## src/rtl/eth_pcs_params.sv

```systemverilog
// Shared 10GBASE-R PCS constants: sync header encodings, block-lock thresholds and FSM states.
package eth_pcs_params;

  localparam int W_SYNC = 2;
  localparam logic [W_SYNC-1:0] SYNC_DATA = 2'b01;
  localparam logic [W_SYNC-1:0] SYNC_CTRL = 2'b10;

  localparam int N_SH_GOOD_DEF   = 64;
  localparam int N_SH_BAD_DEF    = 16;
  localparam int N_SLIP_WAIT_DEF = 2;

  typedef enum logic [1:0] {
    S_RESET_CNT,
    S_TEST,
    S_SLIP,
    S_WAIT
  } lock_state_t;

  function automatic logic sync_hdr_ok(input logic [W_SYNC-1:0] hdr);
    return (hdr == SYNC_DATA) || (hdr == SYNC_CTRL);
  endfunction

endpackage

```

## src/rtl/eth_pcs_block_lock.sv

```systemverilog
// Rx block-lock FSM: tests 66b sync headers, requests gearbox slips until aligned, gates the decoder reset.
// Lock/dec_reset are registered one enabled cycle after the FSM; a slip request holds until an enabled cycle ends.
module eth_pcs_block_lock
  import eth_pcs_params::*;
#(
  parameter int N_SH_GOOD   = N_SH_GOOD_DEF,
  parameter int N_SH_BAD    = N_SH_BAD_DEF,
  parameter int N_SLIP_WAIT = N_SLIP_WAIT_DEF
) (
  input  logic              i_clk,
  input  logic              i_reset,
  input  logic              i_clk_en,
  input  logic              i_grbx_hdr_valid,
  input  logic [W_SYNC-1:0] i_grbx_hdr,
  output logic              o_grbx_slip,
  output logic              o_block_lock,
  output logic              o_dec_reset,
  output logic [15:0]       o_slip_cnt
);

  localparam int W_SH   = $clog2(N_SH_GOOD + 1);
  localparam int W_BAD  = $clog2(N_SH_BAD + 1);
  localparam int W_WAIT = $clog2(N_SLIP_WAIT + 1);

  lock_state_t       q_state, d_state;
  logic [W_SH-1:0]   q_sh_cnt, d_sh_cnt, sh_cnt_inc;
  logic [W_BAD-1:0]  q_sh_bad, d_sh_bad, sh_bad_inc;
  logic [W_WAIT-1:0] q_wait_cnt, d_wait_cnt, wait_cnt_inc;
  logic              q_lock, d_lock;
  logic              q_slip, d_slip;
  logic              q_block_lock, d_block_lock;
  logic [15:0]       q_slip_cnt, d_slip_cnt;
  logic              hev;

  always_comb begin
    d_state      = q_state;
    d_sh_cnt     = q_sh_cnt;
    d_sh_bad     = q_sh_bad;
    d_wait_cnt   = q_wait_cnt;
    d_lock       = q_lock;
    d_slip       = q_slip;
    d_block_lock = q_block_lock;
    d_slip_cnt   = q_slip_cnt;
    hev          = i_clk_en & i_grbx_hdr_valid;
    sh_cnt_inc   = q_sh_cnt + 1'b1;
    sh_bad_inc   = q_sh_bad + 1'b1;
    wait_cnt_inc = q_wait_cnt + 1'b1;

    // With the enable low everything freezes, including a pending slip request.
    if (i_clk_en) begin
      d_slip       = 1'b0;
      d_block_lock = q_lock;
      case (q_state)
        S_RESET_CNT: begin
          d_sh_cnt = '0;
          d_sh_bad = '0;
          d_state  = S_TEST;
        end
        S_TEST: begin
          if (hev) begin
            d_sh_cnt = sh_cnt_inc;
            if (sync_hdr_ok(i_grbx_hdr)) begin
              if (sh_cnt_inc == W_SH'(N_SH_GOOD)) begin
                if (q_sh_bad == '0) d_lock = 1'b1;
                d_state = S_RESET_CNT;
              end
            end else begin
              d_sh_bad = sh_bad_inc;
              // Bad-count threshold wins over a coincident window end.
              if (!q_lock || (sh_bad_inc == W_BAD'(N_SH_BAD))) d_state = S_SLIP;
              else if (sh_cnt_inc == W_SH'(N_SH_GOOD))         d_state = S_RESET_CNT;
            end
          end
        end
        S_SLIP: begin
          d_lock     = 1'b0;
          d_slip     = 1'b1;
          d_wait_cnt = '0;
          if (q_slip_cnt != 16'hFFFF) d_slip_cnt = q_slip_cnt + 16'd1;
          d_state    = S_WAIT;
        end
        S_WAIT: begin
          if (hev) begin
            d_wait_cnt = wait_cnt_inc;
            if (wait_cnt_inc == W_WAIT'(N_SLIP_WAIT)) d_state = S_RESET_CNT;
          end
        end
        default: d_state = S_RESET_CNT;
      endcase
    end
  end

  always_ff @(posedge i_clk or posedge i_reset) begin
    if (i_reset) begin
      q_state      <= S_RESET_CNT;
      q_sh_cnt     <= '0;
      q_sh_bad     <= '0;
      q_wait_cnt   <= '0;
      q_lock       <= 1'b0;
      q_slip       <= 1'b0;
      q_block_lock <= 1'b0;
      q_slip_cnt   <= '0;
    end else begin
      q_state      <= d_state;
      q_sh_cnt     <= d_sh_cnt;
      q_sh_bad     <= d_sh_bad;
      q_wait_cnt   <= d_wait_cnt;
      q_lock       <= d_lock;
      q_slip       <= d_slip;
      q_block_lock <= d_block_lock;
      q_slip_cnt   <= d_slip_cnt;
    end
  end

  assign o_grbx_slip  = q_slip;
  assign o_block_lock = q_block_lock;
  assign o_dec_reset  = ~q_block_lock;
  assign o_slip_cnt   = q_slip_cnt;

endmodule

```

## config.mk

```make
export PLATFORM = asap7
export DESIGN_NAME = eth_pcs_block_lock
export DESIGN_NICKNAME = d
export VERILOG_FILES = /design/src/rtl/eth_pcs_params.sv /design/src/rtl/eth_pcs_block_lock.sv
export SDC_FILE = /design/constraint.sdc
export NUM_CORES = 1
export LEC_CHECK = 0
export BUFFER_PORTS_ARGS = -buffer_cell BUFx2_ASAP7_75t_R
export CAP_MARGIN = 40
export CORE_UTILIZATION = 48
export CORNER = BC
export CTS_BUF_LIST = BUFx4_ASAP7_75t_R BUFx8_ASAP7_75t_R
export CTS_CLUSTER_SIZE = 28
export DETAILED_ROUTE_END_ITERATION = 8
export PLACE_DENSITY = 0.72
export REMOVE_ABC_BUFFERS = 1
export SETUP_SLACK_MARGIN = 30.0
export SYNTH_ARGS = -nofsm -noshare
export SYNTH_HDL_FRONTEND = slang
export SYNTH_SLANG_ARGS = --single-unit
```

## constraint.sdc

```tcl
# times in ps, capacitances in fF
create_clock -name i_clk -period 160 [get_ports i_clk]
set_input_delay 32 -clock i_clk [delete_from_list [all_inputs] [get_ports i_clk]]
set_output_delay 32 -clock i_clk [all_outputs]
set_load 0.5 [all_outputs]
```

-- After elaboration in Yosys (flattened, before gate mapping)
Index checks and enable logic that the tools add are counted.
- add/subtract/negate cells: 4
- eq/ne operators: 16
- multiplexer cells: 20
- bitwise gates (word level): 2
- reduce and logical (&&, ||, !) cells: 14
- operators by type and width (kind ; count):
    $add A16 B1 Y16 const B ; 1
    $ne A16 B16 Y1 const B ; 1
    $mux W2 ; 7
    $ne A2 B2 Y1 const B ; 7
    $pmux W7 S2 ; 1
    $mux W5 ; 2
    $pmux W5 S2 ; 1
    $reduce_and A3 Y1 ; 3
    $eq A2 B2 Y1 const B ; 4
    $pmux W2 S4 ; 1
    $reduce_and A4 Y1 ; 2
    $add A7 B1 Y7 const B ; 1
    $eq A7 B7 Y1 const B ; 1
    $mux W7 ; 1
    $reduce_and A6 Y1 ; 1
    $reduce_bool A2 Y1 ; 3
    $add A5 B1 Y5 const B ; 1
    $eq A5 B5 Y1 const B ; 1
    $logic_not A5 Y1 ; 1
    $mux W1 ; 5
    $eq A2 B1 Y1 const B ; 2
    $pmux W2 S2 ; 1
    $add A2 B1 Y2 const B ; 1
    $logic_not A2 Y1 ; 1
    5 further kinds ; 6
- register bits after elaboration: 35
- bits of input ports: 6
- output and inout port bits: 19
- logic and storage cells: 64

-- Logic depth before layout (Yosys ltp)
Gate-level depths: netlist (run 1).
- depth after elaboration: 7
- mapped depth: 6
- mapped depth without buffers: 4

-- Worst setup path after synthesis (run 1)
Ideal clock, no wire load.
- path type: reg-to-reg
- start point: register q_slip_cnt[14] (netlist: o_slip_cnt[14])
- end point: register q_slip_cnt[3] (netlist: o_slip_cnt[3])
- setup time: 14.7 ps
- arrival time: 170.9 ps
- data required time: 145.3 ps
- slack: -25.6 ps
- stages on the path, launching flop included: 6
- path buffers: 1
- clock period less this slack: 185.6 ps
- cells stage by stage: DFFASRHQNx1 > OR4x1 > OR4x1 > BUFx3 > AND2x2 > XNOR2x2
- longest elaborated chain between the ends: 2
- RTL lines (what ; line ; RTL):
    start, declared ; eth_pcs_block_lock.sv:32 ; logic [15:0] q_slip_cnt, d_slip_cnt;
    start signal, assigned ; eth_pcs_block_lock.sv:111 ; q_slip_cnt <= d_slip_cnt;
    $ne A16 B16 Y1 ; eth_pcs_block_lock.sv:79 ; if (q_slip_cnt != 16'hFFFF) d_slip_cnt = q_slip_cnt + 16'd1;
    $reduce_and A3 Y1 (no source line) ; - ;
Every way passes these cells.
A chain may end at the register's enable or synchronous reset.

-- Final worst setup path (run 1)
- start point: register q_slip_cnt[3] (netlist: o_slip_cnt[3])
- end point: register q_slip_cnt[3] (netlist: o_slip_cnt[3])
- longest elaborated chain between the ends: 2
- elaborated cells between the ends (all ways): 3
- classes of those cells: add/sub (1); eq/ne (1); reduce/logical (1)
- RTL lines (what):
    branches (longest 2 deep; another with $add A16 B1 Y16)
Several ways; the timed one is not identified.

==> flow_results.org, run 1 <==
** Pwr
- Switching power of the nets :: 688 uW
- In this run the power density over the cells is 44500 nW/um^2.
- Final Power :: 1.92 mW
- Of the total power, the share spent switching nets is 0.359.
- Highest ir drop seen on vdd :: 0.00886 V
- Int Pwr :: 1.23 mW
- The share of total power dissipated in the clock network is 0.107.
- Combinational power share :: 0.590
- Share of power burned in registers :: 0.303
- Static Leak :: 25.8 nW

** Floorplan
- For this configuration, the core starts out at a cell density of 0.498.
- Num rows :: 28
- Horizontal die dimension :: 9.78 microns
- In this run the vertical extent of the chip is 9.78 microns.
- Core region area :: 58.4 sq um
- For this design the top-level I/O count stands at 25.
- Die Outline Area :: 95.7 sq um

** GRT
- Pin count of the biggest net entering global routing :: 36
- Global-route wire length before repair :: 935 microns
- The number of global-route vias before repair came to 2139.
- Global router's overall resource usage :: 0.0737
- Global route total overflow :: 0

** Layout
- Excluding fillers, the count of instances in the completed layout stands at 397.
- 0 antenna diodes ended up in the layout.
- Nets :: 346
- With fillers left out, the area of the finished cells amounts to 43.1 sq um.
- Fill cell instance count of the final layout :: 304
- The area growth from synthesis to layout is 48.1%.
- Fraction of final layout cells sized beyond drive strength 1 :: 0.516
- End-of-flow core utilization :: 0.738

** Run
- Reported max-cap violation count :: 0

** Yosys
- The mapped netlist covers 29.1 sq um.
- Sequential element share of the synthesized area :: 0.456
- By area the synthesized netlist is led by DFFASRHQNx1_ASAP7_75t_R (46%), XNOR2x2_ASAP7_75t_R (6.1%), INVx1_ASAP7_75t_R (5.4%), OA21x2_ASAP7_75t_R (4.2%), OAI21x1_ASAP7_75t_R (3.2%).
- Share of Yosys cell area claimed by the top area cell type :: 0.456
- Flops & latches, synth :: 35
- Number of unique standard cell types used by synthesis :: 29
- Synthesis handed over a netlist of 203 instances.
- Synthesized area divided by synthesized cell count :: 0.143 sq um
- Of all cell types, the one taking the most synthesized area is DFFASRHQNx1_ASAP7_75t_R.
- Ys Warns :: 1

** Critical path
- Arrival time of data at the critical path endpoint :: 210 ps
- Crit-path max FO :: 10
- Launching element type of the critical path :: flip-flop
- For the worst flop-to-flop path, the logic depth is 4.
- WS Path Type :: flip-flop to flip-flop
- Critical path endpoint category :: flip-flop
- STA puts the critical path data required time at 190 ps.
- For flop-to-flop paths, the worst setup slack is -19 ps.

** Placement
- OpenSTA, run right after detailed placement, puts the worst setup slack at -23.7 ps.
- Sum of net half-perimeters after detailed placement :: 389 microns
- Buffers placed on the I/O ports in this run total 24.
- Placed Instance Area :: 37.3 sq um
- The number of placed instances, taps included, is 353.
- Global placer's final weighted congestion :: 0.550

** Timing
- Endpoints failing hold :: 0
- For this run, the top clock speed supported by timing is 5580 MHz.
- Max-slew violations :: 0
- Clock Skews :: 2.55 ps
- In the post-route analysis, the smallest setup slack over all paths is -19.3 ps.
- Final Hold Slack :: 14.0 ps
- The smallest clock period supported by the final layout is computed as 179 ps.
- Share of the cycle needed by the critical path after routing :: 1.12
- Setup repair after global routing could not meet its margin everywhere.
- Adding up every negative setup slack in the final design gives -353 ps.
- Setup violations remaining at the end of the flow were counted as 34.
- Actual transition at the worst max-transition pin :: 82.2 ps
- Headroom to the max-slew limit came out at 0.743.

** Routing
- Dividing the detail-routed wire length by the instance count gives 1.45 microns.
- Total number of vias :: 2353
- In this run the remaining antenna-violating nets after routing total 0.
- For this run, design rule violations remaining after detail routing come to 0.
- First-pass iteration count of the detailed router :: 3
- In this run, the number of DRC markers left after iteration 0 of detailed routing was 48.
- Wire length after detailed routing :: 576 microns
- After detailed routing, the number of vias per cell comes to 5.93.

** Outcome
- The flow ran to the end, but the final reports show violations.
- Violated checks :: negative setup slack

** CTS
- The number of clock buffers added by TritonCTS is 5.
- Clock-pin slew was measured on the worst setup and hold paths at 17 ps.
- The clock tree synthesis step divided the H-tree into 2 levels.
- For this design, the CTS-stage hold fixing added 0 buffers.
- CTS tree :: done
- In this run the clock root is driven by a BUFx4_ASAP7_75t_R.
- The clock net in this run drives a total of 35 sinks.
- Counting along the longest clock path gives a buffer depth of 2.
- The later pin in the worst-skew pair is clocked with a latency of 42 ps.

** Hold path
- Tightest Hold Check Type :: primary input to flip-flop
- The worst hold path was traced through 3 stages.
## registers in the layout, summed over array words and instances (netlist names)
signal        cells
o_grbx_slip       1
o_slip_cnt       16
q_sh_bad          5
q_lock            1
q_wait_cnt        2
o_block_lock      1
q_state           2
q_sh_cnt          7
## layer usage
layer | share of wire | wire [microns] | global-route usage
M2 | 0.37 | 212 | 0.160
M3 | 0.54 | 309 | 0.157
M7 | 0 | 0 | 0
M6 | 0 | 0 | 0
M4 | 0.073 | 42 | 0.0235
M5 | 0.021 | 12 | 0.0175
## worst max-delay path, cell delays in order, from the launching register on
cell and delay (ps):
DFFASRHQNx1_ASAP7_75t_R 44, OR5x1_ASAP7_75t_R 39, OR4x2_ASAP7_75t_R 42, AND2x2_ASAP7_75t_R 21, XNOR2x2_ASAP7_75t_R 20
## power groups by stage
stage               clock (mW)  sequential [mW]  combinational [mW]
floorplan                    0            0.632               0.486
global placement             0            0.584               0.825
detailed placement           0            0.587               0.830
CTS                      0.208            0.580                1.05
global route             0.217            0.589                1.17
finish                   0.205            0.582                1.13
## repair_timing
action | 4_1_cts | 5_1_grt
gates cloned | 0 | 1
setup buffers | 24 | 11
resized for setup | 59 | 6
setup endpoints to repair | 53 | 53
pin swaps | 28 | 15
## cells by family after synthesis
logic type | Yosys count | synth area share
buffers and inverters | 45 | 0.0777
and+or+nand+nor | 66 | 0.223
xor gates and xnor gates | 16 | 0.0897
DFF | 35 | 0.456
other | 1 | 0.00150
AOI/OAI and AO/OA | 40 | 0.152
## cells in the final DEF, fill, tap and decap left out, types with 7 or more instances in the layout
cell	n
BUFx6f_ASAP7_75t_R	11
OAI21x1_ASAP7_75t_R	8
INVx1_ASAP7_75t_R	20
INVx2_ASAP7_75t_R	12
DFFASRHQNx1_ASAP7_75t_R	35
OA21x2_ASAP7_75t_R	12
BUFx3_ASAP7_75t_R	86
TIEHIx1_ASAP7_75t_R	35
NOR2x1_ASAP7_75t_R	9
XNOR2x2_ASAP7_75t_R	11
AND3x1_ASAP7_75t_R	8
OR4x1_ASAP7_75t_R	7
## Yosys cell counts
cell / number
NOR3x1_ASAP7_75t_R: 3
AND4x1_ASAP7_75t_R: 6
AO32x1_ASAP7_75t_R: 2
AOI22x1_ASAP7_75t_R: 1
XNOR2x1_ASAP7_75t_R: 3
OR5x1_ASAP7_75t_R: 2
OA211x2_ASAP7_75t_R: 3
OAI22x1_ASAP7_75t_R: 2
AO21x1_ASAP7_75t_R: 6
OR2x2_ASAP7_75t_R: 5
NAND2x1_ASAP7_75t_R: 6
AND2x2_ASAP7_75t_R: 6
XOR2x2_ASAP7_75t_R: 2
AND5x1_ASAP7_75t_R: 6
OA21x2_ASAP7_75t_R: 12
OR5x2_ASAP7_75t_R: 1
AND3x1_ASAP7_75t_R: 9
AOI21x1_ASAP7_75t_R: 5
XNOR2x2_ASAP7_75t_R: 11
INVx1_ASAP7_75t_R: 36
BUFx3_ASAP7_75t_R: 2
OR3x1_ASAP7_75t_R: 5
AO221x1_ASAP7_75t_R: 1
DFFASRHQNx1_ASAP7_75t_R: 35
BUFx2_ASAP7_75t_R: 7
OAI21x1_ASAP7_75t_R: 8
OR4x1_ASAP7_75t_R: 8
NOR2x1_ASAP7_75t_R: 9
TIEHIx1_ASAP7_75t_R: 1
## final cells by class
type	count	area [sq um]	share of cell area
tap	56	1.63	0.0379
timing repair buffer	104	9.72	0.226
multi-input combinational	123	14.3	0.332
clock buffer	5	0.510	0.0118
tie	35	1.53	0.0355
sequential	35	13.3	0.308
inverter	36	1.88	0.0437
clock inverter	3	0.233	0.00541
## path summary, 6_finish.rpt
kind / start / end
min: i_grbx_hdr_valid / q_wait_cnt[0]$_DFFE_PP0P_
max: o_slip_cnt[3]$_DFFE_PP0P_ / o_slip_cnt[3]$_DFFE_PP0P_
max reg2reg: o_slip_cnt[3]$_DFFE_PP0P_ / o_slip_cnt[3]$_DFFE_PP0P_
max in group asynchronous: i_reset / o_slip_cnt[5]$_DFFE_PP0P_
min in group asynchronous: i_reset / o_slip_cnt[15]$_DFFE_PP0P_
min reg2reg: q_wait_cnt[0]$_DFFE_PP0P_ / q_wait_cnt[0]$_DFFE_PP0P_
Power figures use the tool's default switching activity.
==> run 2, diff against run 1 <==
TNS_END_PERCENT = 20   (was not set)
==> run 2 against run 1 <==
Net effect:
- the flow still finishes with violations (negative setup slack)
- core utilization shrank 7.0 points
- first-iteration DRC count down 48%
- clock-buffer cell count stayed put
- total power down 12%
- cell area decreased by 9.5%
- fmax rose by 0.54%
- register-to-register slack about the same
- flip-flop and latch count unchanged
- critical endpoint is now o_slip_cnt[6]$_DFFE_PP0P_
- highest routed layer unchanged
==> flow_results.org, run 2 (synthesis results as in run 1) <==
** Floorplan
- Total I/O pin count :: 25
- Row generation in the floorplan step produced 28 rows.
- The die is 9.78 microns wide.
- For this configuration, the core starts out at a cell density of 0.498.
- After floorplanning, the core was sized to cover 58.4 sq um.
- Die Outline Area :: 95.7 sq um
- The floorplan step set the die height to 9.78 microns.

** Pwr
- Static Leak :: 21.8 nW
- Of the total power, registers draw 0.345.
- The share of total power dissipated in the clock network is 0.122.
- In this run the power spent charging and discharging nets is 618 uW.
- In this run the power density over the cells is 43100 nW/um^2.
- Highest ir drop seen on vdd :: 0.00790 V
- The internal power of the cells totals 1.06 mW.
- Final Power :: 1.68 mW
- Combinational power share :: 0.534
- Fraction of power spent switching nets :: 0.368

** Critical path
- WS Path Type :: flip-flop to flip-flop
- Critical path endpoint category :: flip-flop
- STA puts the critical path data arrival time at 209 ps.
- Among cell families on the critical path, the largest total delay comes from simple AND/OR/NAND/NOR gates.
- Register-to-register path setup slack :: -18 ps
- The critical path crosses 4 cells after its start point.
- Data on the critical path is required at its endpoint by 190 ps.
- Along the worst path, the maximum fanout reaches 10.
- Measured in cells, the most critical reg-to-reg path has a length of 4.
- Worst Path Buf+Inv :: 0
- The slowest stage of the critical path belongs to the cell DFFASRHQNx1_ASAP7_75t_R.
- The largest single stage delay on the critical path is 44 ps.
- The worst register-to-register path ends at o_slip_cnt[6]$_DFFE_PP0P_.
- List of cells traversed by the critical path :: OR5x1 -> OR4x2 -> AND4x1 -> XNOR2x2
- Source of the worst register-to-register timing path :: o_slip_cnt[3]$_DFFE_PP0P_
- STA classifies the critical path startpoint as a flip-flop.

** Hold path
- The path with the worst hold slack has its endpoint at q_wait_cnt[0]$_DFFE_PP0P_.
- Tightest Hold Check Type :: primary input to flip-flop
- Hold wc startpoint :: i_grbx_hdr_valid
- Hold depth :: 3

** CTS
- After clock tree synthesis, the flow added hold-fix buffers numbering 0.
- The clock reaches the later pin of the worst-skew pair after 41 ps.
- CTS tree :: done
- The root buffer cell chosen for the clock tree is BUFx4_ASAP7_75t_R.
- CTS buffer count :: 5
- Clock sinks :: 35
- CTS H-tree lvls :: 2
- CTS max path bufs :: 2
- Worst-path clk slew :: 17 ps

** Placement
- During placement, the flow inserted port buffers numbering 24.
- Routability-driven placement finished with a final weighted congestion of 0.550.
- Sum of net half-perimeters after detailed placement :: 389 microns

** Layout
- In the final design database the tool counted 312 nets.
- The register with the most flip-flops in the layout has 16 of them.
- Fill cell instance count of the final layout :: 353
- Combined area of the multi-input logic cells :: 13.6 sq um
- Most frequent cells in the layout :: BUFx3_ASAP7_75t_R (58), DFFASRHQNx1_ASAP7_75t_R (35), TIEHIx1_ASAP7_75t_R (35)
- # diodes :: 0
- Most common library cell in the layout ignoring fill and taps :: BUFx3_ASAP7_75t_R
- Measured on the finished design, the core utilization comes to 0.668.
- The area growth from synthesis to layout is 34.0%.
- Fraction of final layout cells sized beyond drive strength 1 :: 0.446
- In the final layout, flip-flops and latches occupy 13.3 sq um.

** Timing
- Dividing the final minimum period by the clock period gives 1.11.
- Clock Skews :: 2.34 ps
- Final critical path time including I/O delays and setup :: 178 ps
- Worst slew margin :: 0.740
- Min setup slack post-route :: -18.4 ps
- Setup repair after global routing missed its margin :: yes
- Based on the critical path, the design can be clocked at up to 5610 MHz.
- Final setup fails :: 27
- Max-slew violations :: 0
- The number of hold violations in the final report is 0.
- At the pin with the least slew margin, the transition time is 83.2 ps.

** Routing
- In the routed layout, each cell is associated on average with a via count of 5.97.
- M3 wire len :: 257 microns
- Summed over all layers, the routed wires come to 494 microns.
- For this run, design rule violations remaining after detail routing come to 0.
- The count of nets left with antenna violations once routing finished came out at 0.
- Drt wl/cell :: 1.36 microns
- In this run, the number of DRC markers left after iteration 0 of detailed routing was 25.
- M2 Wirelength :: 188 microns
- Routed wl M4 :: 37 microns
- First-pass iteration count of the detailed router :: 3
- Total number of vias :: 2167

** Run
- Reported max-cap violation count :: 0

** Outcome
- The final reports fail on negative setup slack.
- Status :: finished with violations

** GRT
- Via count of the first global-routing pass :: 2047
- Pin count of the biggest net entering global routing :: 36
- For this run, the total global-route usage over all layers was measured as 0.0679.
- Global-route wire length before repair :: 865 microns
- Global route total overflow :: 0
-- run 2: cell types whose count changed in the layout (fill, tap and decap cells not counted), moves of 3 or more --
cell | previous run | this run
BUFx3_ASAP7_75t_R | 86 | 58
BUFx6f_ASAP7_75t_R | 11 | 5
AND2x2_ASAP7_75t_R | 3 | 6
AND2x4_ASAP7_75t_R | 3 | 0
BUFx2_ASAP7_75t_R | 5 | 8
INVx1_ASAP7_75t_R | 20 | 23
-- run 2: per-layer routing --
metal / share of wire / global-route usage / up-vias
M7: 0 / 0 / -
M4: 0.075 / 0.0235 / 21
M6: 0 / 0 / 0
M5: 0.020 / 0.0183 / 0
M2: 0.38 / 0.146 / 1207
M1: - / - / 855
M3: 0.52 / 0.142 / 84
-- run 2: cell type report --
class | count | share of cell area
inverter | 36 | 0.0468
clock inverter | 3 | 0.00599
sequential | 35 | 0.340
tie | 35 | 0.0393
timing repair buffer | 71 | 0.164
tap | 56 | 0.0419
clock buffer | 5 | 0.0131
multi-input combinational | 122 | 0.349
-- run 2: per-stage QoR --
step	setup TNS, ps	std cells	worst slack (ps)	area, sq um	hold WS (ps)
3_5_place_dp	-278	353	-23.7	37.3	41.5
4_1_cts	-227	361	-17.4	38.6	14.3
5_1_grt	-347	363	-22.6	39.0	14.1
2_1_floorplan	-480	228	-31.4	29.9	36.9
3_3_place_gp	-253	353	-22.3	37.3	40.9
6_report	-252	363	-18.4	39.0	13.6
-- run 2: worst max-delay path by stage --
stage / from / endpoint / slack (ps)
global placement: o_slip_cnt[11]$_DFFE_PP0P_ / o_slip_cnt[3]$_DFFE_PP0P_ / -22
floorplan: o_slip_cnt[14]$_DFFE_PP0P_ / o_slip_cnt[3]$_DFFE_PP0P_ / -31
global route: o_slip_cnt[10]$_DFFE_PP0P_ / o_slip_cnt[6]$_DFFE_PP0P_ / -23
finish: o_slip_cnt[3]$_DFFE_PP0P_ / o_slip_cnt[6]$_DFFE_PP0P_ / -18
CTS: o_slip_cnt[4]$_DFFE_PP0P_ / o_slip_cnt[6]$_DFFE_PP0P_ / -17
detailed placement: o_slip_cnt[11]$_DFFE_PP0P_ / o_slip_cnt[3]$_DFFE_PP0P_ / -24
-- run 2: power groups by stage --
stage          logic, mW  clock network, mW  registers, mW
2_1_floorplan      0.486                  0          0.632
3_3_place_gp       0.825                  0          0.584
3_5_place_dp       0.830                  0          0.587
4_1_cts            0.869              0.208          0.580
5_1_grt            0.939              0.217          0.586
6_report           0.897              0.204          0.579
-- run 2: what timing repair did --
item                       in CTS  in global routing
resized for setup              34                  9
setup buffers                   0                  2
setup endpoints to repair      53                 53
pin swaps                      12                  8
-- run 2: worst reg2reg max path, stage delays in order (launching register included) --
cell	delay [ps]
DFFASRHQNx1_ASAP7_75t_R	44
OR5x1_ASAP7_75t_R	39
OR4x2_ASAP7_75t_R	42
AND4x1_ASAP7_75t_R	21
XNOR2x2_ASAP7_75t_R	21
